<file path="config.mk">
export PLATFORM = ihp-sg13g2
export DESIGN_NAME = fetch_unit
export DESIGN_NICKNAME = d
export VERILOG_FILES = /design/src/rtl/fetch_unit.sv
export SDC_FILE = /design/constraint.sdc
export NUM_CORES = 1
export LEC_CHECK = 0
export ABC_AREA = 1
export BUFFER_PORTS_ARGS = -buffer_cell sg13g2_buf_2
export CORE_MARGIN = 20
export CORE_UTILIZATION = 40
export CTS_CLUSTER_DIAMETER = 100
export CTS_CLUSTER_SIZE = 8
export DETAILED_ROUTE_END_ITERATION = 6
export GPL_TIMING_DRIVEN = 0
export PLACE_DENSITY = 0.61
export SLEW_MARGIN = 20
export SYNTH_ARGS = -nofsm -noshare
export SYNTH_HDL_FRONTEND = slang
export SYNTH_SLANG_ARGS = --single-unit
</file>
<file path="constraint.sdc">
create_clock -name clock -period 3.38 [get_ports clock]
set_clock_uncertainty 0.2 [all_clocks]
set_input_delay 0.507 -clock clock [delete_from_list [all_inputs] [get_ports clock]]
set_output_delay 0.507 -clock clock [all_outputs]
set_load 0.05 [all_outputs]
</file>
<file path="src/rtl/fetch_unit.sv">
// Instruction fetch unit: issues one memory request at a time, holds the
// returned word until the instruction buffer accepts it, and handles redirects.
module fetch_unit #(
  parameter int                XLEN     = 32,
  parameter logic [XLEN-1:0]   RESET_PC = '0
) (
  input  logic            clock,
  input  logic            reset,
  input  logic            squash,
  input  logic [XLEN-1:0] branch_target,
  input  logic            ib_full,
  output logic            mem_req_valid,
  output logic [XLEN-1:0] mem_req_addr,
  input  logic            mem_req_ready,
  input  logic            mem_resp_valid,
  input  logic [31:0]     mem_resp_data,
  output logic            out_valid,
  output logic [31:0]     out_inst,
  output logic [XLEN-1:0] out_pc,
  output logic [XLEN-1:0] out_npc,
  output logic            busy
);

  typedef enum logic [1:0] {
    S_FETCH,
    S_WAIT,
    S_HOLD
  } state_t;

  localparam logic [XLEN-1:0] INST_BYTES = XLEN'(4);

  state_t          state_q, state_d;
  logic [XLEN-1:0] pc_q, pc_d;
  logic [XLEN-1:0] req_pc_q, req_pc_d;
  logic            drop_q, drop_d;
  logic [31:0]     hold_inst_q, hold_inst_d;
  logic [XLEN-1:0] hold_pc_q, hold_pc_d;
  logic [XLEN-1:0] hold_npc_q, hold_npc_d;

  always_ff @(posedge clock) begin
    if (reset) begin
      state_q     <= S_FETCH;
      pc_q        <= RESET_PC;
      req_pc_q    <= RESET_PC;
      drop_q      <= 1'b0;
      hold_inst_q <= '0;
      hold_pc_q   <= '0;
      hold_npc_q  <= '0;
    end else begin
      state_q     <= state_d;
      pc_q        <= pc_d;
      req_pc_q    <= req_pc_d;
      drop_q      <= drop_d;
      hold_inst_q <= hold_inst_d;
      hold_pc_q   <= hold_pc_d;
      hold_npc_q  <= hold_npc_d;
    end
  end

  always_comb begin
    state_d       = state_q;
    pc_d          = pc_q;
    req_pc_d      = req_pc_q;
    drop_d        = drop_q;
    hold_inst_d   = hold_inst_q;
    hold_pc_d     = hold_pc_q;
    hold_npc_d    = hold_npc_q;
    mem_req_valid = 1'b0;
    out_valid     = 1'b0;

    case (state_q)
      S_FETCH: begin
        mem_req_valid = !squash;
        if (squash) begin
          pc_d = branch_target;
        end else if (mem_req_ready) begin
          req_pc_d = pc_q;
          state_d  = S_WAIT;
        end
      end
      S_WAIT: begin
        // drop marks the outstanding response as stale after a redirect
        if (squash) begin
          pc_d = branch_target;
          if (mem_resp_valid) begin
            drop_d  = 1'b0;
            state_d = S_FETCH;
          end else begin
            drop_d = 1'b1;
          end
        end else if (mem_resp_valid) begin
          if (drop_q) begin
            drop_d  = 1'b0;
            state_d = S_FETCH;
          end else begin
            hold_inst_d = mem_resp_data;
            hold_pc_d   = req_pc_q;
            hold_npc_d  = req_pc_q + INST_BYTES;
            state_d     = S_HOLD;
          end
        end
      end
      S_HOLD: begin
        out_valid = !squash;
        if (squash) begin
          pc_d    = branch_target;
          state_d = S_FETCH;
        end else if (!ib_full) begin
          pc_d    = req_pc_q + INST_BYTES;
          state_d = S_FETCH;
        end
      end
      default: begin
        state_d = S_FETCH;
      end
    endcase

    if (reset) begin
      mem_req_valid = 1'b0;
      out_valid     = 1'b0;
    end
  end

  assign mem_req_addr = pc_q;
  assign out_inst     = hold_inst_q;
  assign out_pc       = hold_pc_q;
  assign out_npc      = hold_npc_q;
  assign busy         = !reset && (state_q != S_FETCH);

endmodule

</file>
; After elaboration in Yosys (flattened, before gate mapping)
; Cells that the tools add are included.
[word_totals]
out_inout_bits = 131
inputBits = 70
regBits = 163
[classes]
mux = 20
n_reduce_logical = 13
n_addsub = 1
eq_ne = 7
bitwise = 2
[ops]
columns = operator, count
row1 = $mux W32, 3
row2 = $pmux W32 S2, 1
row3 = $add A32 B3 Y32 const B, 1
row4 = $mux W2, 8
row5 = $reduce_and A4 Y1, 2
row6 = $mux W1, 7
row7 = $ne A2 B2 Y1 const B, 3
row8 = $pmux W2 S3, 1
row9 = $reduce_and A3 Y1, 2
row10 = $reduce_bool A2 Y1, 3
row11 = $ne A3 B3 Y1 const B, 1
row12 = $eq A2 B1 Y1 const B, 1
row13 = $eq A2 B2 Y1 const B, 1
row14 = $logic_not A1 Y1, 2
row15 = $logic_not A2 Y1, 1
row16 = $ne A2 B1 Y1 const B, 1
row17 = $not A1 Y1, 2
row18 = $reduce_and A2 Y1, 1
row19 = $reduce_or A2 Y1, 1
row20 = $logic_and A1 B1 Y1, 1

; Logic depth before layout (Yosys ltp)
; Gate-level depths: netlist of the first run.
[depth]
ltp_word = 4
ltp_mapped = 17

; Worst setup path after synthesis of the first run
; OpenSTA, ideal clock, no wires.
[synth_path]
path_type = register to register
start = reg req_pc_q[2]
end = reg pc_q[31], in the netlist mem_req_addr[31]
setup_ns = 0.121
path_buffers = 2
required_ns = 3.059
setup_slack_ns = 1.004
stages_incl_launch_ff = 18
t_arrival_ns = 2.055
synth_period_minus_slack_ns = 2.376
cell_sequence = dfrbpq_1 -> nand2_2 -> nor3_2 -> nand4_1 -> nor3_2 -> nand4_1 -> buf_4 -> nor3_2 -> nand4_1 -> nor3_2 -> nand3_1 -> buf_4 -> nor3_2 -> nand2_1 -> nand2_1 -> nand3_1 -> nand2_2 -> a21oi_2
[synth_between]
elab_chain_len = 4
[synth_lines]
columns = item, line
row1 = from (decl), 34  ; logic [XLEN-1:0] req_pc_q, req_pc_d;
row2 = from (signal assigned), 52  ; req_pc_q <= req_pc_d;
row3 = $add A32 B3 Y32, 109  ; pc_d = req_pc_q + INST_BYTES;
row4 = $mux W32, 108  ; end else if (!ib_full) begin
row5 = $mux W32, 105  ; if (squash) begin
row6 = $pmux W32 S2, 71  ; case (state_q)
row7 = to (signal assigned), 51  ; pc_q <= pc_d;
row8 = to (decl), 33  ; logic [XLEN-1:0] pc_q, pc_d;
; No other way between the ends. The select of a mux whose other input is x is not followed.
; A chain may end at the register's enable or synchronous reset.

; Worst setup path in the final report of the first run
; Ends and elaborated chain as after synthesis.

==> flow_summary.json, run 1 <==
{
  "multiInputGateArea_mm2": 0.00436,
  "worstReg2RegEnd": "mem_req_addr[31]$_SDFFE_PP0P_",
  "wl_per_cell_um": 29.0,
  "drv_fanout": 1,
  "antenna_found_initial": 0,
  "routed_via_density": 5.34,
  "cp_max_fo": 5,
  "drv_slew": 0,
  "dp_cells": 1221,
  "row_count": 47,
  "htree_levels": 5,
  "ys_warn_count": 1,
  "cts_setup_buffers": 0,
  "die_area_mm2": 0.0495,
  "startpoint_type": "register",
  "grt_pass1_vias": 7077,
  "slew_headroom_pct": 87.7,
  "cp.required_ps": 3420,
  "cts-root-buf": "buf_8",
  "r2r_setup_slack_ps": 410,
  "p_leak_nw": 975,
  "drive_above_1_share_pct": 21.2,
  "cts_sinks": 161,
  "hp-class": "reg -> reg",
  "critPathMaxStageDelay_ps": 310,
  "min_path_cells": 2,
  "utilization_pct": 56.3,
  "drtPass1Iterations": 4,
  "gp_congestion": 0.529,
  "drt-total-wl_mm": 36.8,
  "crit_path_top_delay_cell": "nand4_1",
  "synth.area.top_cells": "dfrbpq_1, a21oi_1, o21ai_1",
  "regArea_mm2": 0.00789,
  "grt.total_usage_pct": 9.79,
  "hold_buffers": 0,
  "critical_path_buf_inv_count": 2,
  "drv_cap": 0,
  "reg2regPathDepth": 16,
  "max_freq_mhz": 337,
  "powerDensity_mw_per_mm2": 280,
  "dp_slack_ps": 390,
  "boundaryPins": 201,
  "cts_resized": 0,
  "wl_metal3_mm": 17.3,
  "overflow": 0,
  "grt_pass1_wl_mm": 53.1,
  "cp_top_family": "simple AND/OR/NAND/NOR gates",
  "path_cells": "nand2_2 -> nor3_2 -> nand4_1 -> nor3_2 -> nand4_1 -> buf_4 -> nor3_2 -> nand4_1 -> nor3_2 -> nand3_1 -> buf_4 -> nor3_2 -> nand3_1 -> nand3_1 -> nand2_2 -> a21oi_2",
  "critPathKind": "reg -> reg",
  "setup_slack_ps": 412,
  "setup_viol": 0,
  "vias": 6793,
  "initial_utilization_pct": 41.2,
  "core-area_mm2": 0.0324,
  "finalCritPeriodShare_pct": 87.8,
  "io_buffer_count": 200,
  "diodes": 0,
  "cp-end-kind": "register",
  "cts_tree": "done",
  "ys_ff_latch": 161,
  "grt_max_degree": 17,
  "die_w_um": 223,
  "status": "complete, but fails checks",
  "ys_seq_area_share_pct": 59.1,
  "metal4WireLength_mm": 1.18,
  "final_nets": 1342,
  "fin_hold_ws_ps": 83.6,
  "hold_start": "out_npc[4]$_SDFFE_PP0P_",
  "clk_pin_slew_ps": 30,
  "yosys.area.top_type": "dfrbpq_1",
  "period_minus_slack_ps": 2970,
  "arrival_ps": 3010,
  "tap_cells": 0,
  "violations": "fanout limit",
  "die_height_um": 223,
  "fill_cells": 1854,
  "rr_startpoint": "req_pc_q[2]$_SDFFE_PP0P_",
  "vdd_drop_max_v": 0.00716,
  "hold_end": "out_npc[4]$_SDFFE_PP0P_",
  "hold_viol": 0,
  "cts_buffers": 49,
  "cts_buffer_depth": 3,
  "hpwl_mm": 29.9,
  "syn_area_per_cell_um2": 16.6,
  "rsz0062_at_grt": "no",
  "crit_path_frequent_cell": "nor3_2",
  "synth_top_area_share_pct": 59.1,
  "drc": 0,
  "wl_metal2_mm": 18.3,
  "clk_latency_ps": 370,
  "final_cells": 1271,
  "synthToLayoutAreaGrowth_pct": 36.9,
  "synthCells": 801,
  "tightest_slew_ps": 308,
  "ys_types": 26,
  "finalSetupTns_ps": 0,
  "ant_nets": 0,
  "syn_area_mm2": 0.0133,
  "drt_iter0_drc": 242
}
## layout make-up
class                           count  share of cell area, %
Buffer                             64                   2.70
Timing Repair Buffer              260                   12.3
Multi-Input combinational cell    467                   23.9
Sequential cell                   161                   43.2
Clock buffer                       49                   8.24
Inverter                          108                   3.24
Tie cell                          161                   6.40
Clock inverter                      1                 0.0298
## flip-flops by register name, summed over array words and instances, names as in the netlist
name	flops
drop_q	1
req_pc_q	32
out_npc	30
mem_req_addr	32
state_q	2
out_pc	32
out_inst	32
## worst register-to-register path, stage delays in order (launching register included)
cell,delay (ps)
dfrbpq_1,240
nand2_2,100
nor3_2,150
nand4_1,310
nor3_2,210
nand4_1,140
buf_4,120
nor3_2,150
nand4_1,300
nor3_2,220
nand3_1,110
buf_4,120
nor3_2,120
nand3_1,140
nand3_1,80
nand2_2,60
a21oi_2,60
## through the flow
step / power, W / instance area, µm²
6_report: 0.00512 / 18300
5_1_grt: 0.00526 / 18300
4_1_cts: 0.00514 / 18300
3_5_place_dp: 0.00309 / 16700
3_3_place_gp: 0.00307 / 16300
2_1_floorplan: 0.00294 / 14500
## worst max path at each step
stage / startpoint / to / depth (start not counted)
after floorplan: req_pc_q[2]$_SDFFE_PP0P_ / mem_req_addr[31]$_SDFFE_PP0P_ / 17
after global routing: req_pc_q[2]$_SDFFE_PP0P_ / mem_req_addr[31]$_SDFFE_PP0P_ / 16
final: req_pc_q[2]$_SDFFE_PP0P_ / mem_req_addr[31]$_SDFFE_PP0P_ / 16
after detailed placement: req_pc_q[2]$_SDFFE_PP0P_ / mem_req_addr[31]$_SDFFE_PP0P_ / 16
after global placement: req_pc_q[2]$_SDFFE_PP0P_ / mem_req_addr[31]$_SDFFE_PP0P_ / 17
after CTS: req_pc_q[2]$_SDFFE_PP0P_ / mem_req_addr[31]$_SDFFE_PP0P_ / 16
## layer usage
| layer | share of wire (%) | global-route usage, % |
|---|---|---|
| Metal3 | 47 | 16.5 |
| Metal5 | 0.087 | 0 |
| Metal4 | 3.2 | 0.411 |
| Metal2 | 50 | 23.0 |
## where the power goes
group | switching (W) | total, W | internal [W]
clock | 0.000644 | 0.00205 | 0.00140
combinational | 0.000256 | 0.000361 | 0.000105
sequential | 0.0000315 | 0.00271 | 0.00268
total | 0.000931 | 0.00512 | 0.00418
## synthesized netlist by cell type (all sizes together)
master	instances
nor2b	3
xnor2	16
nand2b	3
nor3	9
a21o	17
nand4	3
inv	108
nand3	7
a21oi	177
buf	64
o21ai	162
nand2	43
dfrbpq	161
a22oi	1
xor2	1
and2	7
nor4	2
tiehi	1
nor2	16
## logic make-up (layout without fill, tap and decap cells)
logic type,count (synthesis),in the layout,synth area share (%)
compound gates,357,357,24.8
buf+inv,172,482,8.14
flops,161,161,59.1
simple gates,93,93,5.97
xor+xnor,17,17,1.85
other cells,1,161,0.0544
## cell usage in the layout, fill, tap and decap left out
cell,count
inv_1,107
xnor2_1,16
nand3_1,7
inv_2,2
a21oi_1,175
and2_1,7
o21ai_1,162
nand2_1,40
nand2_2,3
nor2b_1,3
dfrbpq_1,161
nor3_1,4
buf_16,16
a21oi_2,2
buf_8,33
nand4_1,3
nor4_1,2
a21o_1,17
nand2b_1,3
xor2_1,1
buf_1,117
nor3_2,5
buf_4,3
tiehi,161
buf_2,204
a22oi_1,1
nor2_1,15
nor2_2,1
Note: power is estimated with default switching activity, not from simulation.
==> inputs of run 2 (changes only) <==
--- a/config.mk
+++ b/config.mk
@@ -5,7 +5,7 @@
 export SDC_FILE = /design/constraint.sdc
 export NUM_CORES = 1
 export LEC_CHECK = 0
-export ABC_AREA = 1
+export ABC_AREA = 0
 export BUFFER_PORTS_ARGS = -buffer_cell sg13g2_buf_2
 export CORE_MARGIN = 20
 export CORE_UTILIZATION = 40
@@ -13,7 +13,7 @@
 export CTS_CLUSTER_SIZE = 8
 export DETAILED_ROUTE_END_ITERATION = 6
 export GPL_TIMING_DRIVEN = 0
-export PLACE_DENSITY = 0.61
+export PLACE_DENSITY = 0.6
 export SLEW_MARGIN = 20
 export SYNTH_ARGS = -nofsm -noshare
 export SYNTH_HDL_FRONTEND = slang
==> run 2 against run 1 <==
Against the previous run:
- the flow still finishes with violations (fanout limit)
- worst setup slack improved by 180 ps
- total power fell by 2.2%
- via count up 5.9%
- register-to-register slack better by 870 ps
- design area increased by 5.2%
- die area is 5.7% higher
- critical endpoint is now out_valid
- fmax is 6.3% higher
==> flow_summary.json, run 2 <==
{
  "status": "complete, but fails checks",
  "violations": "fanout limit",
  "hold_start": "out_inst[17]$_SDFFE_PP0P_",
  "cts_resized": 0,
  "cts_buffers": 49,
  "routed_via_density": 5.38,
  "drv_cap": 0,
  "ys_types": 32,
  "drv_slew": 0,
  "die_area_mm2": 0.0524,
  "yosys.area.top_type": "dfrbpq_1",
  "core-area_mm2": 0.0349,
  "drc": 0,
  "wl_per_cell_um": 29.6,
  "synthToLayoutAreaGrowth_pct": 34.6,
  "path_cells": "buf_2 -> buf_2 -> buf_1 -> nand2b_1 -> buf_1 -> buf_1 -> buf_2 -> buf_1 -> nor3_1 -> buf_2",
  "cp_max_fo": 8,
  "finalCritPeriodShare_pct": 82.6,
  "drt-total-wl_mm": 39.6,
  "synthTopCellsByCount": "nand2_1, dfrbpq_1, a21oi_1",
  "setup_viol": 0,
  "rsz0062_at_grt": "no",
  "grt_max_degree": 17,
  "yosysMostFrequentCell": "nand2_1",
  "synth_top_area_share_pct": 55.3,
  "hold_viol": 0,
  "die_height_um": 229,
  "ys_warn_count": 1,
  "rr_startpoint": "state_q[0]$_SDFFE_PP0P_",
  "period_minus_slack_ps": 2790,
  "hold_end": "out_inst[17]$_SDFFE_PP0P_",
  "cts_tree": "done",
  "htree_levels": 5,
  "synth_compound_area_share_pct": 12.9,
  "grt_pass1_vias": 7480,
  "cts_setup_buffers": 0,
  "drtPass1Iterations": 5,
  "drv_fanout": 1,
  "min_path_cells": 2,
  "startpoint_type": "input pin",
  "synth_xor_area_share_pct": 2.95,
  "synthCells": 863,
  "final_common_cell": "buf_2",
  "critical_path_buf_inv_count": 8,
  "cts_buffer_depth": 3,
  "finalSetupTns_ps": 0,
  "boundaryPins": 201,
  "final_nets": 1407,
  "fill_cells": 2008,
  "synth_comb_area_leader": "simple AND/OR/NAND/NOR gates",
  "overflow": 0,
  "max_freq_mhz": 358,
  "row_count": 49,
  "drive_above_1_share_pct": 22.7,
  "r2r_setup_slack_ps": 1280,
  "crit_start": "squash",
  "ys.flop_type": "dfrbpq_1",
  "synthMuxAreaShare_pct": 0.903,
  "critPathMaxStageDelay_ps": 210,
  "syn_area_per_cell_um2": 16.5,
  "cp_top_family": "buffers and inverters",
  "final_cell_mix": "buf_2, nand2_1, dfrbpq_1, tiehi, a21oi_1",
  "fin_hold_ws_ps": 96.4,
  "finish.instance_area_mm2": 0.0192,
  "diodes": 0,
  "antenna_found_initial": 0,
  "cp.required_ps": 2670,
  "tap_cells": 0,
  "hold_buffers": 0,
  "synth.area.top_cells": "dfrbpq_1, nand2_1, a21oi_1",
  "synthSimpleGateAreaFrac_pct": 21.4,
  "initial_utilization_pct": 40.8,
  "vias": 7191,
  "tightest_slew_ps": 353,
  "die_w_um": 229,
  "drt_iter0_drc": 377,
  "ys_seq_area_share_pct": 55.3,
  "clk_pin_slew_ps": 30,
  "vdd_drop_max_v": 0.00710,
  "slew_headroom_pct": 85.9,
  "worstReg2RegEnd": "out_inst[30]$_SDFFE_PP0P_",
  "powerDensity_mw_per_mm2": 261,
  "ys_ff_latch": 161,
  "critPathKind": "in -> out",
  "utilization_pct": 55.0,
  "clk_latency_ps": 370,
  "ant_nets": 0,
  "p_leak_nw": 1080,
  "cts-root-buf": "buf_8",
  "crit_path_top_delay_cell": "buf_2",
  "cts_sinks": 161,
  "arrival_ps": 2090,
  "gp_congestion": 0.523,
  "grt.total_usage_pct": 9.89,
  "hpwl_mm": 32.2,
  "syn_area_mm2": 0.0143,
  "hp-class": "reg -> reg",
  "cp-end-kind": "primary output",
  "place_area_mm2": 0.0177,
  "grt_pass1_wl_mm": 56.7,
  "io_buffer_count": 199,
  "reg2regPathDepth": 11
}
[run 2: stage by stage]
| stage | std cells | total power [W] | worst slack (ps) |
|---|---|---|---|
| 2_1_floorplan | 1023 | 0.00285 | 1190 |
| 5_1_grt | 1336 | 0.00514 | 432 |
| 3_5_place_dp | 1286 | 0.00298 | 524 |
| 6_report | 1336 | 0.00501 | 588 |
| 4_1_cts | 1336 | 0.00502 | 526 |
| 3_3_place_gp | 1222 | 0.00296 | 883 |
[run 2: final cells by class]
cell class	instances	area, µm²	share of cell area (%)
Sequential cell	161	7890	41.1
Tie cell	161	1170	6.08
Clock buffer	49	1500	7.83
Timing Repair Buffer	263	2270	11.8
Clock inverter	1	5.44	0.0283
Buffer	84	880	4.58
Inverter	10	54.4	0.283
Multi-Input combinational cell	607	5440	28.3
[run 2: worst max-delay path by stage]
stage | endpoint | depth (start not counted) | slack (ps)
2_1_floorplan | out_valid | 5 | 1190
3_3_place_gp | out_valid | 7 | 880
3_5_place_dp | out_valid | 10 | 520
4_1_cts | out_valid | 10 | 530
5_1_grt | out_valid | 10 | 430
6_report | out_valid | 10 | 590
[run 2: metal layers]
metal	GRT usage [%]	vias up	routed length, µm
Metal1	-	3792	-
Metal2	23.6	3240	19800
Metal3	16.5	159	18500
Metal4	0.236	0	1270
Metal5	0	-	0
[run 2: worst reg2reg max path, delay by kind of cell (launching register included)]
kind / cells / stage delay (ps)
compound gates: 1 / 80
buf+inv: 6 / 1020
flops: 1 / 190
simple gates: 4 / 480
[run 2: kinds of logic after synthesis]
logic type | Yosys count
AO/OA/AOI/OAI | 200
XOR/XNOR | 29
buffers and inverters | 94
flip-flops | 161
multiplexers | 7
other | 1
AND/OR/NAND/NOR | 371
[run 2: where the power goes]
part / internal, W / switching, W
sequential: 0.00264 / 0.0000218
combinational: 0.0000931 / 0.000203
clock: 0.00140 / 0.000644
==> inputs of run 3 (changes only) <==
--- a/config.mk
+++ b/config.mk
@@ -13,7 +13,7 @@
 export CTS_CLUSTER_SIZE = 8
 export DETAILED_ROUTE_END_ITERATION = 6
 export GPL_TIMING_DRIVEN = 0
-export PLACE_DENSITY = 0.6
+export PLACE_DENSITY = 0.62
 export SLEW_MARGIN = 20
 export SYNTH_ARGS = -nofsm -noshare
 export SYNTH_HDL_FRONTEND = slang
==> constraint.sdc (replaced) <==
create_clock -name clock -period 2.3 [get_ports clock]
set_clock_uncertainty 0.2 [all_clocks]
set_input_delay 0.345 -clock clock [delete_from_list [all_inputs] [get_ports clock]]
set_output_delay 0.345 -clock clock [all_outputs]
set_load 0.05 [all_outputs]
==> run 3 against run 2 <==
Against the previous run:
- the run still ends with fanout limit unresolved
- register-to-register slack got worse by 1100 ps
- sequential cell count did not move
- utilization rose by 1.7 points
- wire length rose by 0.35%
- sequential power rose by 47%
- first-iteration DRC count rose by 12%
- total power rose by 47%
- global-route usage rose by 0.11 points
- largest cell class unchanged
- via count rose by 3.6%
==> flow_summary.json, run 3 (synthesized netlist as in run 2, its figures left out) <==
{
  "status": "complete, but fails checks",
  "violations": "fanout limit",
  "p_int_w": 0.00611,
  "row_count": 49,
  "final_cells": 1370,
  "wl_metal3_mm": 18.2,
  "seqPwrFrac_pct": 53.0,
  "critPathKind": "reg -> out",
  "drc": 0,
  "hold_viol": 0,
  "cts_tree": "done",
  "grt_pass1_vias": 7589,
  "hp-class": "in -> reg",
  "rr_startpoint": "state_q[0]$_SDFFE_PP0P_",
  "drive_above_1_share_pct": 22.6,
  "p_sw_w": 0.00127,
  "startpoint_type": "register",
  "powerDensity_mw_per_mm2": 373,
  "finish.instance_area_mm2": 0.0198,
  "arrival_ps": 1630,
  "vias": 7451,
  "cp-end-kind": "primary output",
  "crit_start": "state_q[1]$_SDFFE_PP0P_",
  "drtPass1Iterations": 4,
  "core-area_mm2": 0.0349,
  "cts-root-buf": "buf_8",
  "ant_nets": 0,
  "grt_pass1_wl_mm": 57.9,
  "multiInputGateArea_mm2": 0.00545,
  "io_buffer_count": 199,
  "drv_slew": 0,
  "vdd_drop_max_v": 0.0202,
  "htree_levels": 5,
  "metal4WireLength_mm": 1.42,
  "setup_slack_ps": 128,
  "hold_start": "branch_target[8]",
  "tightest_slew_ps": 390,
  "antenna_found_initial": 0,
  "finalCritPeriodShare_pct": 94.5,
  "tap_cells": 0,
  "die_height_um": 229,
  "fin_hold_ws_ps": 21.7,
  "dp_cells": 1286,
  "regArea_mm2": 0.00789,
  "drv_cap": 0,
  "rsz0062_at_grt": "no",
  "cts_buffer_depth": 3,
  "cp.required_ps": 1750,
  "max_freq_mhz": 460,
  "final_nets": 1441,
  "combPwrFrac_pct": 6.4,
  "dp_slack_ps": -224,
  "routed_via_density": 5.44,
  "clkPwrFrac_pct": 40.6,
  "wl_per_cell_um": 29.0,
  "drt-total-wl_mm": 39.7,
  "synthToLayoutAreaGrowth_pct": 38.8,
  "diodes": 0,
  "boundaryPins": 201,
  "power_w": 0.00738,
  "place_area_mm2": 0.0177,
  "cts_buffers": 49,
  "die_w_um": 229,
  "overflow": 0,
  "initial_utilization_pct": 40.8,
  "grt.total_usage_pct": 10.0,
  "power_switching_share_pct": 17.2,
  "slew_headroom_pct": 84.4,
  "gp_congestion": 0.513,
  "period_minus_slack_ps": 2170,
  "setup_viol": 0,
  "die_area_mm2": 0.0524,
  "grt_max_degree": 17,
  "final_cell_mix": "buf_2, nand2_1, dfrbpq_1, tiehi, a21oi_1",
  "drv_fanout": 1,
  "clk_pin_slew_ps": 30,
  "fill_cells": 1966,
  "wl_metal2_mm": 20.0,
  "clk_latency_ps": 370,
  "final_common_cell": "buf_2",
  "hpwl_mm": 31.7,
  "drt_iter0_drc": 421,
  "cts_sinks": 161,
  "cts_setup_buffers": 0,
  "cp_max_fo": 8,
  "p_leak_nw": 1060
}
[run 3: cell count changes in the layout (fill, tap and decap cells not counted)]
| cell | change |
|---|---|
| buf_1 | -5 |
| buf_2 | +2 |
| buf_4 | +2 |
| buf_8 | +1 |
| dlygate4sd3_1 | +34 |
| nor3_1 | -1 |
| nor3_2 | +1 |
[run 3: what timing repair did]
action,in CTS,in global routing
gates resized for setup,7,3
setup endpoints to repair,1,2
hold endpoints to repair,34,0
hold buffers,34,0
pin swaps,1,1
[run 3: path summary, 6_finish.rpt]
check                                 end  slack, ps  depth (start not counted)
min          mem_req_addr[8]$_SDFFE_PP0P_         20                          4
max reg2reg        out_pc[7]$_SDFFE_PP0P_        170                         11
max                             out_valid        130                          9
min reg2reg       out_pc[30]$_SDFFE_PP0P_         90                          2
[run 3: area by class of cell]
cell class | count | area share (%)
Timing Repair Buffer | 297 | 14.4
Sequential cell | 161 | 39.8
Clock inverter | 1 | 0.0275
Tie cell | 161 | 5.90
Clock buffer | 49 | 7.59
Multi-Input combinational cell | 607 | 27.5
Buffer | 84 | 4.45
Inverter | 10 | 0.275
[run 3: metrics by stage]
stage	util, %	TNS (ps)
finish	56.7	0
global route	56.7	0
CTS	56.7	0
detailed placement	50.7	-224
global placement	49.3	0
floorplan	-	0
[run 3: routing by layer]
layer   GRT usage [%]  vias up  share of wire [%]
Metal5              0        -                  0
Metal4          0.211        2                3.6
Metal3           16.3      167                 46
Metal2           24.3     3414                 50
Metal1              -     3868                  -
[run 3: power by group through the flow]
stage / Clock, W / Sequential [W] / Combinational, W
after floorplan: 0 / 0.00402 / 0.000170
after global placement: 0 / 0.00394 / 0.000408
after detailed placement: 0 / 0.00394 / 0.000431
after CTS: 0.00302 / 0.00391 / 0.000469
after global routing: 0.00316 / 0.00391 / 0.000513
final: 0.00300 / 0.00391 / 0.000472
[run 3: worst max-delay path, cell delays in order, from the launching register on]
cell      delay, ps
dfrbpq_1        180
buf_2            90
buf_2           110
nand2b_1         90
buf_2           130
buf_4           120
buf_2           120
buf_4           120
nor3_2          160
buf_8           140
